[src/rtl/ucode_sequencer.sv]
// Microcode sequencer: fetches words from a synchronous ROM and plays LED/PWM
// patterns with timed waits, jumps and a single counted loop.
module ucode_sequencer #(
  parameter int ADDR_W   = 9,
  parameter int VEC_W    = 12,
  parameter int PWM_CH   = 2,
  parameter int PWM_W    = 4,
  parameter int PRESCALE = 1000,
  parameter int RESET_PC = 0,
  localparam int INSTR_W = PWM_CH*PWM_W + VEC_W + 2 + ADDR_W
) (
  input  logic                      clk,
  input  logic                      reset,
  input  logic                      run,
  output logic                      rom_en,
  output logic [ADDR_W-1:0]         rom_addr,
  input  logic [INSTR_W-1:0]        rom_data,
  output logic [VEC_W-1:0]          vec,
  output logic [PWM_CH*PWM_W-1:0]   pwm,
  output logic [ADDR_W-1:0]         pc
);

  typedef enum logic [1:0] {S_FETCH, S_EXEC, S_WAIT} state_e;
  typedef enum logic [1:0] {OP_WAIT = 2'b00, OP_JUMP = 2'b01, OP_LDCNT = 2'b10, OP_LOOP = 2'b11} op_e;

  typedef struct packed {
    logic [PWM_CH*PWM_W-1:0] pwm;
    logic [VEC_W-1:0]        vec;
    op_e                     op;
    logic [ADDR_W-1:0]       arg;
  } instr_t;

  localparam int PS_W = (PRESCALE > 1) ? $clog2(PRESCALE) : 1;
  localparam logic [PS_W-1:0] PS_LAST = PS_W'(PRESCALE - 1);

  state_e                  state, state_n;
  logic [ADDR_W-1:0]       pc_n, pc_inc;
  logic [ADDR_W-1:0]       loop_cnt, loop_cnt_n;
  logic [ADDR_W-1:0]       wait_cnt, wait_cnt_n;
  logic [PS_W-1:0]         prescaler, prescaler_n;
  logic [VEC_W-1:0]        vec_n;
  logic [PWM_CH*PWM_W-1:0] pwm_n;
  instr_t                  ins;
  logic                    tick;

  assign ins      = instr_t'(rom_data);
  assign rom_en   = run && !reset && (state == S_FETCH);
  assign rom_addr = pc;
  assign pc_inc   = pc + ADDR_W'(1);
  assign tick     = (prescaler == PS_LAST);

  always_ff @(posedge clk) begin
    if (reset) begin
      state     <= S_FETCH;
      pc        <= ADDR_W'(RESET_PC);
      vec       <= '0;
      pwm       <= '0;
      loop_cnt  <= '0;
      wait_cnt  <= '0;
      prescaler <= '0;
    end else begin
      state     <= state_n;
      pc        <= pc_n;
      vec       <= vec_n;
      pwm       <= pwm_n;
      loop_cnt  <= loop_cnt_n;
      wait_cnt  <= wait_cnt_n;
      prescaler <= prescaler_n;
    end
  end

  // Everything holds by default; run=0 simply skips the case and freezes all state.
  always_comb begin
    state_n     = state;
    pc_n        = pc;
    vec_n       = vec;
    pwm_n       = pwm;
    loop_cnt_n  = loop_cnt;
    wait_cnt_n  = wait_cnt;
    prescaler_n = prescaler;
    if (run) begin
      case (state)
        S_FETCH: state_n = S_EXEC;
        S_EXEC: begin
          state_n = S_FETCH;
          case (ins.op)
            OP_WAIT: begin
              vec_n = ins.vec;
              pwm_n = ins.pwm;
              if (ins.arg == '0) begin
                pc_n = pc_inc;
              end else begin
                wait_cnt_n  = ins.arg;
                prescaler_n = '0;
                state_n     = S_WAIT;
              end
            end
            OP_JUMP:  pc_n = ins.arg;
            OP_LDCNT: begin
              loop_cnt_n = ins.arg;
              pc_n       = pc_inc;
            end
            OP_LOOP: begin
              if (loop_cnt != '0) begin
                loop_cnt_n = loop_cnt - ADDR_W'(1);
                pc_n       = ins.arg;
              end else begin
                pc_n = pc_inc;
              end
            end
            default: pc_n = pc_inc;
          endcase
        end
        S_WAIT: begin
          if (tick) begin
            prescaler_n = '0;
            if (wait_cnt == ADDR_W'(1)) begin
              pc_n    = pc_inc;
              state_n = S_FETCH;
            end else begin
              wait_cnt_n = wait_cnt - ADDR_W'(1);
            end
          end else begin
            prescaler_n = prescaler + PS_W'(1);
          end
        end
        default: state_n = S_FETCH;
      endcase
    end
  end

endmodule

[config.mk]
export PLATFORM = ihp-sg13g2
export DESIGN_NAME = ucode_sequencer
export DESIGN_NICKNAME = d
export VERILOG_FILES = /design/src/rtl/ucode_sequencer.sv
export SDC_FILE = /design/constraint.sdc
export NUM_CORES = 1
export LEC_CHECK = 0
export ABC_AREA = 1
export BUFFER_PORTS_ARGS = -buffer_cell sg13g2_buf_4
export CAP_MARGIN = 20
export CORE_ASPECT_RATIO = 1.2
export CORE_MARGIN = 25
export CORE_UTILIZATION = 30
export DETAILED_ROUTE_END_ITERATION = 8
export GPL_TIMING_DRIVEN = 0
export PLACE_DENSITY = 0.58
export SYNTH_ARGS = -nofsm -noshare
export SYNTH_HDL_FRONTEND = slang
export SYNTH_SLANG_ARGS = --single-unit
[constraint.sdc]
create_clock -name clk -period 1.5 [get_ports clk]
set_clock_uncertainty 0.15 [all_clocks]
set_input_delay 0.225 -clock clk [delete_from_list [all_inputs] [get_ports clk]]
set_output_delay 0.225 -clock clk [all_outputs]
set_load 0.005 [all_outputs]
# Word-level counts from Yosys, hierarchy flattened
# Index checks and enable logic that the tools add are counted.
word_totals:
  elab_cells: 62
  regBits: 59
  in_bits: 34
classes:
  add_sub_neg: 4
  n_eq_ne: 14
  muxes: 22
  n_reduce_logical: 15
ops:
  columns: ["op", "n"]
  rows:
  - ["$mux 9", 9]
  - ["$pmux 9 s2", 3]
  - ["$pmux 9 s4", 1]
  - ["$mux 10", 3]
  - ["$pmux 10 s2", 1]
  - ["$sub 9x1->9 const B", 2]
  - ["$add 10x1->10 const B", 1]
  - ["$eq 10x10->1 const B", 1]
  - ["$ne 2x2->1 const B", 5]
  - ["$add 9x1->9 const B", 1]
  - ["$eq 9x1->1 const B", 1]
  - ["$logic_not 9->1", 1]
  - ["$reduce_bool 9->1", 1]
  - ["$mux 2", 4]
  - ["$reduce_and 4->1", 2]
  - ["$eq 2x2->1 const B", 3]
  - ["$pmux 2 s3", 1]
  - ["$reduce_and 3->1", 2]
  - ["$reduce_and 6->1", 1]
  - ["$reduce_and 5->1", 1]
  - ["$eq 2x1->1 const B", 2]
  - ["$logic_not 2->1", 2]
  - ["$reduce_bool 2->1", 2]
  - ["$ne 3x3->1 const B", 1]
  - ["other kinds (3)", 4]

# Depth between registers and ports, before layout
# Gate-level depths: netlist (run 1).
depth:
  word_depth: 4
  mapped_depth: 12

# Worst setup path before layout (run 1)
# OpenSTA, ideal clock, no wires.
synth_timing:
  path_type: "register to register"
  start: "register loop_cnt[0]"
  end: "register pc[7]"
  required_ns: 1.231
  slack_ns: 0.051
  stages_incl_launch_ff: 10
  arrival_ns: 1.180
  setup_ns: 0.119
  cell_sequence: "dfrbpq_1 nor2_2 nand4_1 nor3_2 nand4_1 nand2_2 buf_8 nand2b_1 a21oi_1 nor2_1"
synth_via:
  elab_chain_cells: 4
synth_lines:
  columns: ["element", "line", "text"]
  rows:
  - ["start: declaration", "38", "logic [ADDR_W-1:0] loop_cnt, loop_cnt_n;"]
  - ["start signal: assignment", "66", "loop_cnt <= loop_cnt_n;"]
  - ["$reduce_bool 9->1", "104", "if (loop_cnt != '0) begin"]
  - ["$mux 9", "104", null]
  - ["$pmux 9 s4", "86", "case (ins.op)"]
  - ["$pmux 9 s2", "82", "case (state)"]
  - ["end signal: assignment", "55", "pc <= ADDR_W'(RESET_PC);"]
  - ["end signal: assignment", "63", "pc <= pc_n;"]
  - ["end: declaration", "20", "output logic [ADDR_W-1:0] pc"]
# Every way passes these cells.
# A chain may end at the register's enable or synchronous reset.

# Worst setup path in the final report (run 1)
layout_timing:
  start: "register loop_cnt[1]"
  end: "register pc[7]"
# Same word-level chain as after synthesis.

==> results of run 1 <==
[sequential cells by signal, summed over array words and instances (netlist names)]
name / flops
pwm: 8
prescaler: 10
loop_cnt: 9
pc: 9
wait_cnt: 9
vec: 12
state: 2
[cell usage after synthesis, drive strengths merged (5+ instances only)]
| master | count |
|---|---|
| a21oi | 71 |
| nand3 | 21 |
| nand2 | 54 |
| o21ai | 54 |
| inv | 68 |
| nand2b | 5 |
| nor2 | 32 |
| nor2b | 8 |
| dfrbpq | 59 |
| xnor2 | 6 |
| buf | 27 |
| nor3 | 12 |
| nand4 | 5 |
[layout by cell type (no fill, tap or decap)]
cell type,instances
a21oi_1,69
dfrbpq_1,51
buf_16,17
dlygate4sd3_1,23
a21oi_2,2
buf_8,9
tiehi,59
nand4_1,5
nor2b_2,4
nand2_1,43
inv_4,1
buf_4,72
nor4_1,1
buf_1,56
and3_1,1
buf_2,8
inv_2,6
dfrbpq_2,8
xor2_1,2
xnor2_1,6
nor2_2,10
inv_1,66
nand2b_1,5
nand2_2,11
nor3_2,2
a221oi_1,2
o21ai_1,54
nor4_2,2
a22oi_1,3
nand3b_1,1
nor2b_1,4
nor2_1,22
nand3_1,21
nor3_1,10
[kinds of logic after synthesis]
family | share of synthesized area, %
AND/OR/NAND/NOR | 19.6
AO/OA/AOI/OAI | 20.0
XOR/XNOR | 1.95
buffers and inverters | 9.85
other | 0.122
flip-flops | 48.4
[what timing repair did]
action                                 4_1_cts  5_1_grt
endpoints found under the hold margin       23        0
hold buffers                                23        0
gates cloned                                 0        0
setup buffers                               15       15
pin swaps                                    7       24
resized for setup                           31       42
setup endpoints to repair                   35       47
[where the power goes]
part	internal (W)	total, W	switching (W)
registers	0.00219	0.00222	0.0000263
clock network	0.00160	0.00221	0.000604
logic	0.000234	0.000449	0.000215
total	0.00403	0.00487	0.000845
[worst reg2reg max path, stage by stage (launching register included)]
cell and delay [ns]:
dfrbpq_2 0.19, nor2_2 0.06, nand4_1 0.12, buf_2 0.11, nor3_2 0.10, nand4_1 0.17
nand2_2 0.10, buf_8 0.10, buf_16 0.07, nand2b_1 0.08, a21oi_2 0.09, nor2_2 0.04
[final cells by class]
type | instances | area share (%)
buffer | 25 | 2.20
clock buffer | 17 | 8.12
clock inverter | 5 | 0.295
inverter | 68 | 4.19
multi-input combinational | 280 | 28.2
sequential | 59 | 31.5
tie | 59 | 4.64
timing repair buffer | 143 | 20.9
[final timing paths]
kind                start      endpoint  slack (ns)  depth (start not counted)
max           loop_cnt[1]         pc[7]       -0.01                         11
min           rom_data[0]         pc[0]        0.03                          3
max reg2reg   loop_cnt[1]         pc[7]       -0.01                         11
min reg2reg  prescaler[8]  prescaler[8]        0.15                          2
[per-layer routing]
metal | vias to the layer above | track usage (%) | wire (um)
Metal1 | 1855 | - | -
Metal2 | 1472 | 13.7 | 7800
Metal3 | 81 | 8.68 | 6370
Metal4 | 0 | 0.110 | 485
Metal5 | - | 0 | 0
[metrics by stage]
stage                     util, %  cell area, um^2  std cells  setup slack, ns  TNS, ns
after CTS                    46.1             8940        643          0.00257        0
after global placement       38.4             7430        565           -0.165    -3.25
after detailed placement     39.0             7560        583           -0.362    -7.15
final                        47.6             9230        656          -0.0149  -0.0149
after floorplan                 -             6390        493           0.0510        0
after global routing         47.6             9230        656           -0.126    -1.00
==> run summary, run 1 <==
IO Count = 73
Tmin final = 1.51 ns
clk root buf = buf_8
FMAX = 660 MHz
largest net degree at the start of global routing = 17
area of the core = 0.0194 mm^2
failing checks = max-fanout violations, negative setup slack
critical path capture point type = flop
sequential area share after synthesis = 48.4%
power density cells = 528 mW/mm^2
fin nets = 687
H-tree levels = 4
max-fanout violation count = 1
Max clock buf depth = 2
hold crit path type = in -> reg
Slew @ Worst Pin = 0.240 ns
synthesized area = 0.00597 mm^2
vias in the first global route = 3404
CP Cell Sequence = nor2_2 > nand4_1 > buf_2 > nor3_2 > nand4_1 > nand2_2 > buf_8 > buf_16 > nand2b_1 > a21oi_2 > nor2_2
DR vias = 3408
ys flop type = dfrbpq_1
worst hold slack = 0.0284 ns
crit share post-route = 101%
CTS Buf Count = 17
total wire length = 14700 um
DRT iter0 DRCs = 183
Multi-input gate area = 0.00260 mm^2
syn avg cell area = 13.7 um^2
Die Wd = 179 um
max-cap viol count = 0
TritonRoute pass-1 iters = 4
total power = 0.00487 W
crit path kind = reg -> reg
die area = 0.0365 mm^2
Clk pin slew, worst setup/hold paths = 0.03 ns
die boundary height = 204 um
Area growth syn-to-layout = 54.8%
Worst VDD drop = 29.2 mV
Hold Violations, Final = 0
Worst Path Buf+Inv = 3
CP Data Required Time = 1.52 ns
total gr overflow = 0
initial antenna violation count = 0
Crit Path Max Fanout = 8
Yosys reg bits = 59
Sink Count = 59
Tapcells = 0
Wirelength per Cell = 22.3 um
share of cells above drive strength 1 = 23.2%
TritonCTS clock tree = built
port bufs = 72
Synth top area share = 48.4%
Starting Density = 30.8%
Post-DP HPWL = 10900 um
worst relative slew slack = 90.4%
max-slew violations = 0
CP max stage delay = 0.19 ns
first-pass GRT wire length = 22300 um
final worst setup slack = -0.0149 ns
CP Launch Type = flop
Residual DRC = 0
fillers = 1155
setup violators final = 1
Pleak = 704 nW
GP Congestion = 0.555
Synth area leader = dfrbpq_1
distinct cell type count after synthesis = 25
Clock Latency Late Sink = 0.29 ns
Ant. Diodes = 0
Worst EP arrival = 1.54 ns
Slowest-stage cell, CP = dfrbpq_2
RSZ-0062 raised after global routing = yes
post-route ant nets = 0
drt via density = 5.20
status = finished with violations
Cells after Synth = 435
CP top delay family = simple AND/OR/NAND/NOR gates
Synth area leaders = dfrbpq_1 (48%), a21oi_1 (11%), o21ai_1 (8.2%)
FP Rows = 40
register area = 0.00290 mm^2
GRT Total Usage = 5.49%
synth warn = 1
Power figures use the tool's default switching activity.
==> inputs of run 2 (changes only) <==
--- a/config.mk
+++ b/config.mk
@@ -10,10 +10,11 @@
 export CAP_MARGIN = 20
 export CORE_ASPECT_RATIO = 1.2
 export CORE_MARGIN = 25
-export CORE_UTILIZATION = 30
+export CORE_UTILIZATION = 40
 export DETAILED_ROUTE_END_ITERATION = 8
 export GPL_TIMING_DRIVEN = 0
-export PLACE_DENSITY = 0.58
+export PLACE_DENSITY = 0.71
+export RECOVER_POWER = 100
 export SYNTH_ARGS = -nofsm -noshare
 export SYNTH_HDL_FRONTEND = slang
 export SYNTH_SLANG_ARGS = --single-unit
==> run 2 against run 1 <==
The flow still finishes with violations (max-fanout violations, negative setup slack). Combinational power is 2% higher. First-iteration DRC count is 58% higher. Sequential cell count stayed put. Sequential share of layout area is 0.88 points higher. Via count is 6.8% higher. Worst setup slack worse by 0.024 ns. Final area is 2.7% lower. Sequential power hardly changed. Register-to-register slack worse by 0.02 ns. Core utilization is 14 points higher. Clock-buffer cell count stayed put. Highest routed layer unchanged.
==> run summary, run 2 (synthesis gave the netlist of run 1 again) <==
max-cap viol count = 0 (unchanged)
failing checks = max-fanout violations, negative setup slack
crit share post-route = 103% (+1.6 points)
vias in the first global route = 3441 (+1.1%)
Die Wd = 161 um (-9.6%)
DR vias = 3641 (+6.8%)
most flop-heavy register = vec
CP max stage delay = 0.20 ns (about the same)
Ant. Diodes = 0 (unchanged)
Slew @ Worst Pin = 0.234 ns (-0.00597 ns)
hold path cells = 4 (+1)
Starting Density = 40.7% (+9.9 points)
fin nets = 708 (+3.1%)
RSZ-0062 raised after global routing = yes
Clk pin slew, worst setup/hold paths = 0.03 ns (about the same)
CP Data Required Time = 1.56 ns (+0.04 ns)
Tmin final = 1.54 ns (+0.0243 ns)
FP Rows = 35 (-13%)
GRT Total Usage = 6.83% (+1.3 points)
worst relative slew slack = 90.6% (+0.24 points)
Worst EP arrival = 1.60 ns (+0.06 ns)
post-route ant nets = 0 (unchanged)
DRT iter0 DRCs = 289 (+58%)
critical path capture point type = flop
H-tree levels = 4 (unchanged)
Hold Violations, Final = 0 (unchanged)
share of cells above drive strength 1 = 16.7% (-6.5 points)
IO Count = 73 (unchanged)
setup violators final = 9 (+8)
port bufs = 72 (unchanged)
Largest register FFs = 12 (unchanged)
CTS Buf Count = 17 (unchanged)
initial antenna violation count = 0 (unchanged)
largest net degree at the start of global routing = 17 (unchanged)
Tapcells = 0 (unchanged)
CP Launch Type = flop
CP Cell Sequence = inv_1 > nand4_1 > buf_2 > nor3_2 > nand4_1 > nand2_2 > buf_1 > nand2_1 > nand3_1 > nand2_1 > nor2_2
TNS Setup = -0.150 ns (-0.135 ns)
power density cells = 439 mW/mm^2 (-17%)
Clock Latency Late Sink = 0.33 ns (+0.04 ns)
commonest non-fill, non-tap cells in the layout = buf_1 (71), inv_1 (67), a21oi_1 (67)
die area = 0.0297 mm^2 (-19%)
status = finished with violations
max-slew violations = 0 (unchanged)
GP Congestion = 0.551 (-0.74%)
total wire length = 15000 um (+2.2%)
Crit Path Max Fanout = 4 (-4)
Post-DP HPWL = 10700 um (-2.3%)
worst reg-to-reg setup slack = -0.04 ns (-0.02 ns)
Max clock buf depth = 2 (unchanged)
Worst VDD drop = 6.00 mV (-79%)
Pleak = 414 nW (-41%)
Residual DRC = 0 (unchanged)
worst hold path startpoint = reset
max-fanout violation count = 1 (unchanged)
clk root buf = buf_4
area of the core = 0.0147 mm^2 (-24%)
total gr overflow = 0 (unchanged)
hold crit path type = in -> reg
TritonRoute pass-1 iters = 4 (unchanged)
final worst setup slack = -0.0391 ns (-0.0243 ns)
commonest non-fill, non-tap cell in the layout = buf_1
FF-to-FF path depth = 11 (unchanged)
Worst Hold End = pwm[2]
r2r endpoint = pc[7]
worst hold slack = 0.0192 ns (-0.00925 ns)
die boundary height = 184 um (-10%)
crit path kind = reg -> reg
Wirelength per Cell = 22.1 um (-0.96%)
TritonCTS clock tree = built
drt via density = 5.38 (+3.5%)
Slowest-stage cell, CP = dfrbpq_1
Area growth syn-to-layout = 50.5%
worst reg2reg startpoint = loop_cnt[4]
largest registers = vec: 12 flops, prescaler: 10 flops
first-pass GRT wire length = 22600 um (+1.3%)
Sink Count = 59 (unchanged)
FMAX = 650 MHz (-1.6%)
## run 2: cell count changes in the layout (fill, tap and decap cells not counted), moves of 2 or more
cell,delta
dlygate4sd2_1,+36
buf_4,-34
buf_16,-17
buf_1,+15
buf_8,+11
dlygate4sd3_1,+6
buf_2,+4
a21oi_1,-2
a21oi_2,+2
nand2_1,+2
nand2_2,-2
## run 2: worst max-delay path by stage
stage | end | slack (ns) | cells past startpoint | start
after floorplan | pc[7] | 0.05 | 9 | loop_cnt[0]
after global placement | pc[7] | -0.15 | 9 | loop_cnt[0]
after detailed placement | pc[7] | -0.37 | 10 | loop_cnt[0]
after CTS | loop_cnt[7] | -0.02 | 12 | loop_cnt[0]
after global routing | pc[4] | -0.12 | 10 | loop_cnt[4]
final | pc[7] | -0.04 | 11 | loop_cnt[4]
## run 2: what timing repair did
action / 4_1_cts / 5_1_grt
resized for setup: 31 / 36
setup buffers: 20 / 29
hold buffers: 27 / 2
hold endpoints to repair: 30 / 2
pin swaps: 10 / 22
endpoints found under the setup margin: 31 / 47
## run 2: cell type report
cell class	instances	area (um^2)
fillers	782	5690
flip-flops and latches	59	2900
multi-input cells	280	2600
repair buffers	163	2040
tie cells	59	428
clock buffers	17	392
inverters	68	381
plain buffers	26	212
clock inverters	5	27.2
## run 2: routing by layer
metal   GRT usage [%]  vias up  routed length (um)
Metal5              0        -                   0
Metal4         0.0153        0                 954
Metal3           10.4      129                6400
Metal2           17.8     1613                7630
Metal1              -     1899                   -
## run 2: per-stage QoR
step / cell area (um^2) / total power [W] / util [%] / setup WS (ns) / cells
2_1_floorplan: 6390 / 0.00241 / - / 0.0510 / 493
3_3_place_gp: 7430 / 0.00255 / 50.7 / -0.150 / 565
3_5_place_dp: 7560 / 0.00257 / 51.6 / -0.366 / 583
4_1_cts: 8680 / 0.00394 / 59.1 / -0.0238 / 650
5_1_grt: 8980 / 0.00410 / 61.2 / -0.116 / 677
6_report: 8980 / 0.00394 / 61.2 / -0.0391 / 677
## run 2: worst max-delay path: cells and delay by family (launching register included)
kind | cells | cell delay, ns
buf+inv | 3 | 0.29
flops | 1 | 0.20
simple gates | 8 | 0.79
## run 2: report_power, final
group	switching, W	internal, W	total (W)
clock network	0.000458	0.000812	0.00127
logic	0.000225	0.000232	0.000457
registers	0.0000247	0.00219	0.00221
